**config.mk**
```make
export PLATFORM = asap7
export DESIGN_NAME = mem_handshake_master
export DESIGN_NICKNAME = d
export VERILOG_FILES = /design/src/rtl/mem_pkg.sv /design/src/rtl/rdata_extend.sv /design/src/rtl/mem_handshake_master.sv
export SDC_FILE = /design/constraint.sdc
export NUM_CORES = 1
export LEC_CHECK = 0
export BUFFER_PORTS_ARGS = -buffer_cell BUFx2_ASAP7_75t_R
export CORE_MARGIN = 2
export CORE_UTILIZATION = 47
export CORNER = WC
export DETAILED_ROUTE_END_ITERATION = 8
export GPL_TIMING_DRIVEN = 1
export PLACE_DENSITY = 0.87
export SLEW_MARGIN = 15
export SYNTH_ARGS = -nofsm -noshare
export SYNTH_HDL_FRONTEND = slang
export SYNTH_SLANG_ARGS = --single-unit
```
**constraint.sdc**
```tcl
# times in ps, capacitances in fF
create_clock -name Clk -period 820 [get_ports Clk]
set_clock_uncertainty 15 [all_clocks]
set_input_delay 164 -clock Clk [delete_from_list [all_inputs] [get_ports Clk]]
set_output_delay 164 -clock Clk [all_outputs]
set_load 2 [all_outputs]
```
**src/rtl/mem_pkg.sv**
```systemverilog
// Shared types and constants for the memory handshake master.
//   - size_e   : access size encodings (byte, halfword, word, illegal)
//   - state_e  : handshake FSM states
//   - OP_*     : RAM MemOp opcodes
//   - mem_opcode() maps direction + size to an opcode
//   - is_illegal() flags misaligned or illegal-size requests
package mem_pkg;

  typedef enum logic [1:0] {
    SZ_BYTE = 2'b00,
    SZ_HALF = 2'b01,
    SZ_WORD = 2'b10,
    SZ_ILL  = 2'b11
  } size_e;

  typedef enum logic [2:0] {
    S_IDLE,
    S_SETUP,
    S_STROBE,
    S_WAIT,
    S_FINISH
  } state_e;

  localparam logic [5:0] OP_LW = 6'b100011;
  localparam logic [5:0] OP_LH = 6'b100001;
  localparam logic [5:0] OP_LB = 6'b100000;
  localparam logic [5:0] OP_SW = 6'b101011;
  localparam logic [5:0] OP_SH = 6'b101001;
  localparam logic [5:0] OP_SB = 6'b101000;

  function automatic logic [5:0] mem_opcode(input logic rw, input size_e sz);
    case (sz)
      SZ_WORD: return rw ? OP_LW : OP_SW;
      SZ_HALF: return rw ? OP_LH : OP_SH;
      default: return rw ? OP_LB : OP_SB;
    endcase
  endfunction

  function automatic logic is_illegal(input size_e sz, input logic [1:0] a);
    case (sz)
      SZ_WORD: return a != 2'b00;
      SZ_HALF: return a[0];
      SZ_ILL:  return 1'b1;
      default: return 1'b0;
    endcase
  endfunction

endpackage

```
**src/rtl/rdata_extend.sv**
```systemverilog
// Combinational read-data extension.
//   data    : raw 32-bit RAM read data
//   size    : access size (byte / halfword / word)
//   signext : 1 = sign-extend sub-word data, 0 = zero-extend
//   ext     : right-justified, extended result
module rdata_extend
  import mem_pkg::*;
(
  input  logic [31:0] data,
  input  size_e       size,
  input  logic        signext,
  output logic [31:0] ext
);

  always_comb begin
    ext = data;
    case (size)
      SZ_BYTE: ext = {{24{signext & data[7]}},  data[7:0]};
      SZ_HALF: ext = {{16{signext & data[15]}}, data[15:0]};
      default: ext = data;
    endcase
  end

endmodule

```
**src/rtl/mem_handshake_master.sv**
```systemverilog
// Memory handshake master: turns a single request from the control unit
// into a SETUP / STROBE / WAIT / FINISH handshake with the RAM.
//   Clk, Clr          : clock (rising edge), async active-high reset
//   Req, Rw, Size,
//   SignExt, Addr,
//   WData             : request, captured only while idle
//   MOC, MemDataOut   : RAM completion and read data
//   MOV, ReadWrite,
//   MemOp, MemAddr,
//   MemDataIn         : RAM strobe, direction, opcode, address, write data
//   RData             : extended read data (updated on read completion only)
//   Busy, Done, Err   : status; Err is meaningful while Done is high
// Optional build macro MEM_TIMEOUT_EN adds a WAIT watchdog of
// TIMEOUT_CYCLES cycles that finishes the access with Err=1.
module mem_handshake_master
  import mem_pkg::*;
#(
  parameter int TIMEOUT_CYCLES = 16
) (
  input  logic        Clk,
  input  logic        Clr,
  input  logic        Req,
  input  logic        Rw,
  input  logic [1:0]  Size,
  input  logic        SignExt,
  input  logic [31:0] Addr,
  input  logic [31:0] WData,
  input  logic        MOC,
  input  logic [31:0] MemDataOut,
  output logic        MOV,
  output logic        ReadWrite,
  output logic [5:0]  MemOp,
  output logic [31:0] MemAddr,
  output logic [31:0] MemDataIn,
  output logic [31:0] RData,
  output logic        Busy,
  output logic        Done,
  output logic        Err
);

  state_e      state;
  size_e       cap_size;
  logic        cap_signext;
  logic [31:0] ext_data;
  size_e       req_size;

  assign req_size = size_e'(Size);

  rdata_extend u_ext (
    .data    (MemDataOut),
    .size    (cap_size),
    .signext (cap_signext),
    .ext     (ext_data)
  );

`ifdef MEM_TIMEOUT_EN
  localparam int CW = $clog2(TIMEOUT_CYCLES + 1);
  logic [CW-1:0] wait_cnt;
  logic          timeout;
  // Fires on the TIMEOUT_CYCLES-th consecutive WAIT edge without MOC.
  assign timeout = (wait_cnt == CW'(TIMEOUT_CYCLES - 1));
`else
  localparam int unused_timeout_cycles = TIMEOUT_CYCLES;
`endif

  always_ff @(posedge Clk or posedge Clr) begin
    if (Clr) begin
      state       <= S_IDLE;
      MOV         <= 1'b0;
      Done        <= 1'b0;
      Err         <= 1'b0;
      Busy        <= 1'b0;
      RData       <= '0;
      MemAddr     <= '0;
      MemDataIn   <= '0;
      MemOp       <= '0;
      ReadWrite   <= 1'b1;
      cap_size    <= SZ_BYTE;
      cap_signext <= 1'b0;
`ifdef MEM_TIMEOUT_EN
      wait_cnt    <= '0;
`endif
    end else begin
      Done <= 1'b0;
      case (state)
        S_IDLE: begin
          if (Req) begin
            Busy <= 1'b1;
            if (is_illegal(req_size, Addr[1:0])) begin
              // Rejected before touching the RAM: MOV never rises.
              state <= S_FINISH;
              Done  <= 1'b1;
              Err   <= 1'b1;
            end else begin
              // Mem* outputs are loaded here so they are valid during SETUP.
              state       <= S_SETUP;
              Err         <= 1'b0;
              MemAddr     <= Addr;
              MemDataIn   <= WData;
              ReadWrite   <= Rw;
              MemOp       <= mem_opcode(Rw, req_size);
              cap_size    <= req_size;
              cap_signext <= SignExt;
            end
          end
        end
        S_SETUP: begin
          MOV   <= 1'b1;
          state <= S_STROBE;
        end
        S_STROBE: begin
          state <= S_WAIT;
`ifdef MEM_TIMEOUT_EN
          wait_cnt <= '0;
`endif
        end
        S_WAIT: begin
          if (MOC) begin
            MOV   <= 1'b0;
            Done  <= 1'b1;
            Err   <= 1'b0;
            state <= S_FINISH;
            if (ReadWrite) RData <= ext_data;
          end
`ifdef MEM_TIMEOUT_EN
          else if (timeout) begin
            MOV   <= 1'b0;
            Done  <= 1'b1;
            Err   <= 1'b1;
            state <= S_FINISH;
          end else begin
            wait_cnt <= wait_cnt + 1'b1;
          end
`endif
        end
        S_FINISH: begin
          state <= S_IDLE;
          Busy  <= 1'b0;
          Err   <= 1'b0;
        end
        default: state <= S_IDLE;
      endcase
    end
  end

endmodule

```
==> metrics.md, run 1 <==
| Metric | Value |
|---|---|
| Status | `completed` |
| Max_cap viols | `0` |
| Pre-antenna DRT Iters | `3` |
| Width of the die | `16.8 um` |
| Layout Nets | `931` |
| RSZ-0062 raised after global routing | `false` |
| First-pass GRT wire length | `2920 um` |
| Largest net degree at the start of global routing | `74` |
| Via density | `6.31` |
| FILL cells | `847` |
| Maximum net fanout on the critical path | `39` |
| Yosys warning count | `1` |
| Die area | `281 um2` |
| GR Util M4 | `0.0512` |
| CTS H-Tree Depth | `3` |
| All-Layer GR Usage | `0.0811` |
| Worst slew margin | `0.278` |
| Setup violators final | `0` |
| GR Layer Usage M2 | `0.171` |
| # Post-CTS Setup Buffers | `0` |
| Final Wtd Congestion | `0.555` |
| Global routing usage on M3 | `0.143` |
| Most frequent cells in the layout | `BUFx2, INVx1, DFFASRHQNx1, TIEHIx1, OA21x2` |
| Vias in the first global route | `5,351` |
| Setup crit end kind | `flop` |
| Share of layout cells above drive strength 1 | `0.423` |
| Minimum clock period | `516 ps` |
| Slew Limit Fails | `0` |
| Syn-to-layout area delta | `28.9%` |
| Cts bufs inserted | `9` |
| Total grt overflow | `0` |
| DR vias | `5,833` |
| Startpoint types | `flop` |
| Hold buffers post-CTS | `0` |
| Root buf cell | `BUFx4` |
| Final Hold Fails | `0` |
| Worst Tran Pin Value | `231 ps` |
| Initial core utilization | `0.485` |
| Slowest stage delay, CP | `141 ps` |
| DR DRC count | `0` |
| Max Buffers Root-to-Sink | `2` |
| Cells after Synth | `525` |
| Commonest non-fill, non-tap cell in the layout | `BUFx2` |
| Wire per inst | `2.06 um` |
| Busiest grt layer | `M2` |
| Synth unique cells | `29` |
| Post-route setup TNS | `0 ps` |
| DP Worst Slack | `243 ps` |
| Hold Crit Class | `reg -> reg` |
| WP data arrival | `569 ps` |
| Initial drt markers | `175` |
| CTS Sinks | `111` |
| Port Buf Inserts | `208` |
| Worst-path cell chain | `AND4x1, NAND2x2, BUFx2, OA21x2` |
| DRT Wirelength | `1910 um` |
| Die span in y | `16.8 um` |
| Register area share after synthesis | `0.550` |
| Leak Pwr | `0.866 uW` |
| Largest vdd supply drop | `0.00182 V` |
| CTS tree | `built` |
| Required @ worst endpoint | `873 ps` |
| P per Cell Area | `6570 nW/um2` |
| Cell Area, Synth | `76.5 um2` |
| Flops & latches, synth | `111` |
| Detailed Place HPWL | `1470 um` |
| CP max-delay cell | `DFFASRHQNx1` |
| Post-CTS sizing | `0` |
| FMAX | `1.94 GHz` |
| Worst setup margin | `304 ps` |
| Core ar. | `158 um2` |
| DRT antenna net count | `0` |
| CTS clk-pin slew, worst paths | `43 ps` |
| Kind of critical path | `reg -> reg` |
| IO Count | `211` |
| Tcrit/Tclk final | `0.629` |
| Ant. Diodes | `0` |
| Worst skew pair latency | `96 ps` |
| Syn avg cell area | `0.146 um2` |
| Cell Rows | `46` |
flip-flops by register name, summed over array words and instances (netlist names):
register / cells
Busy: 1
Done: 1
Err: 1
MOV: 1
MemAddr: 32
MemDataIn: 32
MemOp: 4
RData: 32
ReadWrite: 1
cap_signext: 1
cap_size: 2
state: 3
per-layer routing:
layer	wire length, um	vias up	part of all wire
M1	-	2155	-
M2	668	3070	0.35
M3	804	480	0.42
M4	295	126	0.15
M5	139	2	0.073
M6	0	0	0
M7	0	-	0
cell usage after synthesis (all sizes together):
master | number | area (um2)
INV | 122 | 5.34
DFFASRHQN | 111 | 42.1
OA21 | 94 | 9.59
AO21 | 71 | 6.21
BUF | 37 | 3.79
NAND2 | 24 | 2.16
AO22 | 16 | 2.10
AOI21 | 12 | 1.40
OR2 | 9 | 0.787
OA211 | 8 | 0.933
AND3 | 5 | 0.437
AND2 | 3 | 0.262
AND4 | 2 | 0.219
OR4 | 2 | 0.204
AO32 | 1 | 0.117
NOR2 | 1 | 0.0875
OA22 | 1 | 0.146
OAI21 | 1 | 0.117
OAI22 | 1 | 0.146
OR3 | 1 | 0.0875
TIEHI | 1 | 0.0437
TIELO | 1 | 0.0437
XOR2 | 1 | 0.160
critical path: cells and delay by family (launching register included):
family / cells / cell delay [ps]
AND/OR/NAND/NOR: 2 / 165
flip-flops: 1 / 141
buffers and inverters: 1 / 106
AO/OA/AOI/OAI: 1 / 52
per-stage QoR:
step                      std cells   util  hold WS, ps  power, uW  instance area [um2]
after floorplan                 636      -         64.3        493                 81.3
after global placement          906  0.609         66.3        577                 96.0
after detailed placement        906  0.609         69.3        581                 96.0
after CTS                       922  0.621         68.5        650                 97.9
after global routing            924  0.625         67.7        674                 98.5
final                           924  0.625         68.4        647                 98.5
final timing paths:
check / start / endpoint / slack (ps) / cells after the start
setup reg to reg: state[1] / MemAddr[9] / 304 / 4
setup / recovery: state[1] / MemAddr[9] / 304 / 4
hold reg to reg: RData[12] / RData[12] / 68 / 1
max in group asynchronous: Clr / MemAddr[12] / 524 / 3
min in group asynchronous: Clr / MemDataIn[1] / 85 / 2
hold / removal: RData[12] / RData[12] / 68 / 1
cell families after synthesis:
family,Yosys count,share of synthesized area
and+or+nand+nor,47,0.0555
AOI/OAI and AO/OA,205,0.272
buffers and inverters,159,0.119
DFF,111,0.550
xor gates and xnor gates,1,0.00210
other,2,0.00114
area by class of cell:
| class | count | area [um2] | area share |
|---|---|---|---|
| Tap cell | 92 | 2.68 | 0.0272 |
| Multi-Input combinational cell | 253 | 25.2 | 0.255 |
| Inverter | 122 | 5.38 | 0.0546 |
| Clock inverter | 1 | 0.0729 | 0.000740 |
| Timing Repair Buffer | 217 | 16.3 | 0.166 |
| Tie cell | 113 | 4.94 | 0.0502 |
| Clock buffer | 15 | 1.85 | 0.0188 |
| Sequential cell | 111 | 42.1 | 0.427 |
power breakdown:
group	leakage [uW]	switching (uW)	internal (uW)	total (uW)
Combinational	0.539	156	167	324
Sequential	0.292	28.3	223	252
Clock	0.0338	38.0	32.9	71.0
Total	0.866	222	424	647
Note: power is estimated with default switching activity, not from simulation.
==> run 2, diff against run 1 <==
--- a/config.mk
+++ b/config.mk
@@ -7,11 +7,11 @@
 export LEC_CHECK = 0
 export BUFFER_PORTS_ARGS = -buffer_cell BUFx2_ASAP7_75t_R
 export CORE_MARGIN = 2
-export CORE_UTILIZATION = 47
+export CORE_UTILIZATION = 51
 export CORNER = WC
 export DETAILED_ROUTE_END_ITERATION = 8
 export GPL_TIMING_DRIVEN = 1
-export PLACE_DENSITY = 0.87
+export PLACE_DENSITY = 0.89
 export SLEW_MARGIN = 15
 export SYNTH_ARGS = -nofsm -noshare
 export SYNTH_HDL_FRONTEND = slang
==> constraint.sdc (replaced) <==
# times in ps, capacitances in fF
create_clock -name Clk -period 500 [get_ports Clk]
set_clock_uncertainty 15 [all_clocks]
set_input_delay 100 -clock Clk [delete_from_list [all_inputs] [get_ports Clk]]
set_output_delay 100 -clock Clk [all_outputs]
set_load 2 [all_outputs]
==> run 2 against run 1 <==
Against the previous run: power increased by 62%; flip-flop and latch count unchanged; critical path depth unchanged; via count increased by 1.2%; worst hold slack got worse by 56 ps; largest cell class unchanged; die area decreased by 6.0%; first-iteration DRC count increased by 40%; combinational power increased by 67%.
==> metrics.md, run 2 (synthesis gave the netlist of run 1 again) <==
| Metric | Value |
|---|---|
| Worst path bufs/invs | `1 (unchanged)` |
| Worst slew margin | `0.468 (+0.190)` |
| Status | `completed` |
| Final Wtd Congestion | `0.573 (+3.4%)` |
| Startpoint types | `flop` |
| Post-route setup TNS | `0 ps (unchanged)` |
| CTS tree | `built` |
| Worst skew pair latency | `96 ps (about the same)` |
| Detailed Place HPWL | `1500 um (+1.9%)` |
| Final core utilization | `0.682 (+0.0566)` |
| Ant. Diodes | `0 (unchanged)` |
| WP data arrival | `488 ps (-81 ps)` |
| Setup violators final | `0 (unchanged)` |
| Tcrit/Tclk final | `0.866 (+0.237)` |
| Most frequent cells in the layout | `BUFx2, INVx1, DFFASRHQNx1, TIEHIx1, OA21x2` |
| Final Hold Fails | `0 (unchanged)` |
| Slew Limit Fails | `0 (unchanged)` |
| Kind of critical path | `reg -> reg` |
| Setup crit end kind | `flop` |
| Initial drt markers | `245 (+40%)` |
| Root buf cell | `BUFx4` |
| Worst-path cell chain | `AND4x1, BUFx6f, AO21x1, OA21x2` |
| Maximum net fanout on the critical path | `29 (-26%)` |
| Width of the die | `16.2 um (-3.0%)` |
| Minimum clock period | `433 ps (-82.5 ps)` |
| Port Buf Inserts | `208 (unchanged)` |
| Die span in y | `16.2 um (-3.0%)` |
| RSZ-0062 raised after global routing | `false` |
| DR vias | `5,903 (+1.2%)` |
| DR DRC count | `0 (unchanged)` |
| Total grt overflow | `0 (unchanged)` |
| CTS H-Tree Depth | `3 (unchanged)` |
| Top delay family on crit path | `flip-flops` |
| First-pass GRT wire length | `2910 um (-0.31%)` |
| P per Cell Area | `10,700 nW/um2 (+63%)` |
| Commonest non-fill, non-tap cell in the layout | `BUFx2` |
| Busiest grt layer | `M2` |
| Cts bufs inserted | `9 (unchanged)` |
| DRT Wirelength | `1900 um (-0.52%)` |
| Largest vdd supply drop | `0.00258 V (+42%)` |
| CTS Sinks | `111 (unchanged)` |
| Pre-antenna DRT Iters | `4 (+1)` |
| Via density | `6.37 (+0.98%)` |
| # Post-CTS Setup Buffers | `0 (unchanged)` |
| Die area | `264 um2 (-6.0%)` |
| Syn-to-layout area delta | `28.7%` |
| Worst Tran Pin Value | `170 ps (-60.9 ps)` |
| Top Registers | `MemAddr x32, MemDataIn x32, RData x32` |
| Vias in the first global route | `5,345 (-0.11%)` |
| Hold Crit Class | `in -> reg` |
| Core ar. | `144 um2 (-8.4%)` |
| Required @ worst endpoint | `555 ps (-319 ps)` |
| Slowest stage delay, CP | `129 ps (-12 ps)` |
| GR Layer Usage M2 | `0.184 (+0.0131)` |
| Leak Pwr | `0.868 uW (+0.24%)` |
| CP max-delay cell | `DFFASRHQNx1` |
| Initial core utilization | `0.530 (+0.0446)` |
| Cell Rows | `44 (-4.3%)` |
| Post-route cell area | `98.4 um2 (-0.12%)` |
| FMAX | `2.31 GHz (+19%)` |
| Post-CTS sizing | `0 (unchanged)` |
| Global routing usage on M3 | `0.148 (+0.00515)` |
| Share of layout cells above drive strength 1 | `0.427 (+0.00413)` |
| Hold buffers post-CTS | `0 (unchanged)` |
| Wire per inst | `2.05 um (-0.74%)` |
| All-Layer GR Usage | `0.0863 (+0.00521)` |
| Largest net degree at the start of global routing | `50 (-32%)` |
| CTS clk-pin slew, worst paths | `47 ps (+4 ps)` |
| Max_cap viols | `0 (unchanged)` |
| Area post-placement | `96.9 um2 (+0.94%)` |
| GR Util M4 | `0.0599 (+0.00873)` |
| Layout Nets | `938 (+0.75%)` |
| Max Buffers Root-to-Sink | `2 (unchanged)` |
| DRT antenna net count | `0 (unchanged)` |
| IO Count | `211 (unchanged)` |
[run 2: cell types whose count changed in the layout (fill, tap and decap cells not counted), sizes merged]
cell / previous run / this run
INV: 123 / 125
BUF: 232 / 236
[run 2: power breakdown]
part | internal (uW) | switching (uW) | total [uW]
sequential | 366 | 42.5 | 409
combinational | 278 | 263 | 541
clock | 37.1 | 62.5 | 99.6
total | 682 | 368 | 1050
[run 2: layout make-up]
cell class	instances	area [um2]
fillers	759	45.9
tie cells	113	4.94
inverters	122	5.38
multi-input cells	253	25.2
repair buffers	224	16.8
clock buffers	12	1.27
clock inverters	3	0.219
flip-flops and latches	111	42.1
well taps	88	2.57
[run 2: worst paths after layout]
check	startpoint	endpoint	slack, ps	cells past startpoint
worst max-delay path	state[2]	MemAddr[4]	67	4
worst min-delay path	WData[9]	MemDataIn[9]	13	2
worst max register to register	state[2]	MemAddr[4]	67	4
worst min register to register	Err	Err	67	1
max in group asynchronous	Clr	MemAddr[22]	306	3
min in group asynchronous	Clr	RData[6]	14	2
[run 2: metrics by stage]
| step | std cells | power [uW] | worst slack [ps] | hold slack, ps |
|---|---|---|---|---|
| 6_report | 926 | 1050 | 66.9 | 12.6 |
| 5_1_grt | 926 | 1090 | 56.7 | 5.95 |
| 4_1_cts | 926 | 1060 | 69.3 | 11.9 |
| 3_5_place_dp | 911 | 960 | 72.6 | 68.4 |
| 3_3_place_gp | 911 | 952 | 79.9 | 67.4 |
| 2_1_floorplan | 636 | 809 | 46.0 | 64.3 |
[run 2: layer usage]
metal / part of all wire / routed length (um) / up-vias
M4: 0.18 / 333 / 111
M1: - / - / 2168
M2: 0.34 / 647 / 3145
M5: 0.066 / 126 / 0
M6: 0 / 0 / 0
M7: 0 / 0 / -
M3: 0.42 / 790 / 479
==> run 3, diff against run 2 <==
--- a/config.mk
+++ b/config.mk
@@ -6,9 +6,12 @@
 export NUM_CORES = 1
 export LEC_CHECK = 0
 export BUFFER_PORTS_ARGS = -buffer_cell BUFx2_ASAP7_75t_R
+export CELL_PAD_IN_SITES_DETAIL_PLACEMENT = 0
+export CELL_PAD_IN_SITES_GLOBAL_PLACEMENT = 2
 export CORE_MARGIN = 2
-export CORE_UTILIZATION = 51
+export CORE_UTILIZATION = 32
 export CORNER = WC
+export CTS_CLUSTER_SIZE = 16
 export DETAILED_ROUTE_END_ITERATION = 8
 export GPL_TIMING_DRIVEN = 1
 export PLACE_DENSITY = 0.89
==> run 3 against run 2 <==
Against the previous run: setup slack worse by 7.2 ps; die area rose by 43%; first-iteration DRC count down 35%; critical path depth unchanged.
==> metrics.md, run 3 (synthesis gave the netlist of run 1 again) <==
| Metric | Value |
|---|---|
| Required @ worst endpoint | `554 ps (about the same)` |
| Startpoint types | `flop` |
| CTS tree | `built` |
| Reg2reg end | `MemDataIn[7]` |
| M4 WL | `350 um (+5.1%)` |
| Die span in y | `19.5 um (+20%)` |
| Worst Tran Pin Value | `151 ps (-19.3 ps)` |
| Ant. Diodes | `0 (unchanged)` |
| Via density | `5.92 (-7.2%)` |
| RSZ-0062 raised after global routing | `false` |
| DR DRC count | `0 (unchanged)` |
| Final Hold Fails | `0 (unchanged)` |
| Detailed Place HPWL | `1570 um (+4.8%)` |
| Initial core utilization | `0.329 (-0.201)` |
| Minimum clock period | `440 ps (+7.25 ps)` |
| Cts bufs inserted | `9 (unchanged)` |
| FMAX | `2.27 GHz (-1.6%)` |
| Hold buffers post-CTS | `0 (unchanged)` |
| Leak Pwr | `0.864 uW (-0.42%)` |
| DRT antenna net count | `0 (unchanged)` |
| Post-route setup TNS | `0 ps (unchanged)` |
| Pre-antenna DRT Iters | `4 (unchanged)` |
| R2r setup slk | `60 ps (-7 ps)` |
| Commonest non-fill, non-tap cell in the layout | `BUFx2` |
| Kind of critical path | `reg -> reg` |
| Width of the die | `19.5 um (+20%)` |
| DP Worst Slack | `62.7 ps (-9.94 ps)` |
| Status | `completed` |
| Hold Crit Endpoint | `MemAddr[8]` |
| DRT Wirelength | `2070 um (+8.9%)` |
| Max Buffers Root-to-Sink | `2 (unchanged)` |
| Post-CTS sizing | `0 (unchanged)` |
| All-Layer GR Usage | `0.0659 (-0.0203)` |
| Cell Rows | `56 (+27%)` |
| Top Registers | `MemAddr x32, MemDataIn x32, RData x32` |
| Total grt overflow | `0 (unchanged)` |
| Total power | `1050 uW (about the same)` |
| Hold Crit Class | `in -> reg` |
| Final Wtd Congestion | `0.539 (-5.9%)` |
| IO Count | `211 (unchanged)` |
| Worst r2r src | `state[2]` |
| Hold Path Depth | `2 (unchanged)` |
| WP data arrival | `495 ps (+7 ps)` |
| Syn-to-layout area delta | `29.5%` |
| M2 WL | `819 um (+27%)` |
| Share of layout cells above drive strength 1 | `0.426 (-0.00137)` |
| Largest vdd supply drop | `0.00261 V (+0.96%)` |
| Layout Nets | `936 (-0.21%)` |
| CTS clk-pin slew, worst paths | `49 ps (+2 ps)` |
| Core ar. | `233 um2 (+61%)` |
| Slew Limit Fails | `0 (unchanged)` |
| Wire per inst | `2.18 um (+6.4%)` |
| FILL cells | `1,242 (+64%)` |
| First-pass GRT wire length | `3180 um (+9.1%)` |
| # Post-CTS Setup Buffers | `0 (unchanged)` |
| Worst slew margin | `0.529 (+0.0603)` |
| Largest net degree at the start of global routing | `56 (+12%)` |
| Vias in the first global route | `5,160 (-3.5%)` |
| CTS Sinks | `111 (unchanged)` |
| Routed wl M3 | `770 um (-2.5%)` |
| CTS H-Tree Depth | `3 (unchanged)` |
| Worst reg2reg path depth | `4 (unchanged)` |
| Tcrit/Tclk final | `0.881 (+0.0145)` |
| Maximum net fanout on the critical path | `43 (+48%)` |
| Port Buf Inserts | `208 (unchanged)` |
| Setup crit end kind | `flop` |
| Root buf cell | `BUFx4` |
| Most frequent cells in the layout | `BUFx2, INVx1, DFFASRHQNx1, TIEHIx1, OA21x2` |
| Initial drt markers | `160 (-35%)` |
| Worst skew pair latency | `97 ps (+2 ps)` |
| P per Cell Area | `10,600 nW/um2 (-0.59%)` |
| Placed insts | `933 (+2.4%)` |
| Fin Hold WS | `10.9 ps (-1.67 ps)` |
| DR vias | `5,608 (-5.0%)` |
| Setup violators final | `0 (unchanged)` |
| Max_cap viols | `0 (unchanged)` |
| Finished Layout Cells | `948 (+2.4%)` |
| Worst setup margin | `59.6 ps (-7.25 ps)` |
| Die area | `379 um2 (+43%)` |
| HP Start | `Addr[8]` |
run 3: stage by stage:
stage | cell area, um2 | util
4_1_cts | 99.0 | 0.425
2_1_floorplan | 81.3 | -
3_3_place_gp | 97.5 | 0.419
6_report | 99.0 | 0.425
3_5_place_dp | 97.5 | 0.419
5_1_grt | 99.0 | 0.425
run 3: area by class of cell:
cell class / count / area, um2 / area share
inverter: 122 / 5.39 / 0.0545
sequential: 111 / 42.1 / 0.425
clock inverter: 5 / 0.408 / 0.00412
timing repair buffer: 222 / 16.6 / 0.168
tap: 112 / 3.27 / 0.0330
multi-input combinational: 253 / 25.2 / 0.254
tie: 113 / 4.94 / 0.0499
clock buffer: 10 / 1.09 / 0.0110
run 3: power breakdown:
group          internal [uW]  switching (uW)  leakage (uW)
registers                366            42.0         0.292
logic                    277             261         0.547
clock network           34.7            68.3        0.0245
run 3: worst max-delay path by stage:
| stage | start | to | slack, ps | depth (start not counted) |
|---|---|---|---|---|
| after floorplan | Clr | ReadWrite | 46 | 1 |
| after global placement | Size[0] | MemDataIn[5] | 63 | 6 |
| after detailed placement | Size[0] | MemAddr[16] | 63 | 6 |
| after CTS | state[2] | MemAddr[16] | 64 | 4 |
| after global routing | state[2] | MemDataIn[7] | 37 | 4 |
| final | state[2] | MemDataIn[7] | 60 | 4 |
run 3: layer usage:
layer / share of wire / global-route usage
M6: 0 / 0
M5: 0.061 / 0.0247
M7: 0 / 0
M3: 0.37 / 0.0988
M2: 0.40 / 0.150
M4: 0.17 / 0.0582
run 3: critical path: stages, from the launching register on:
cell and delay [ps]:
DFFASRHQNx1 132, AND4x1 88, BUFx5 82, AO21x1 46, OA21x2 32
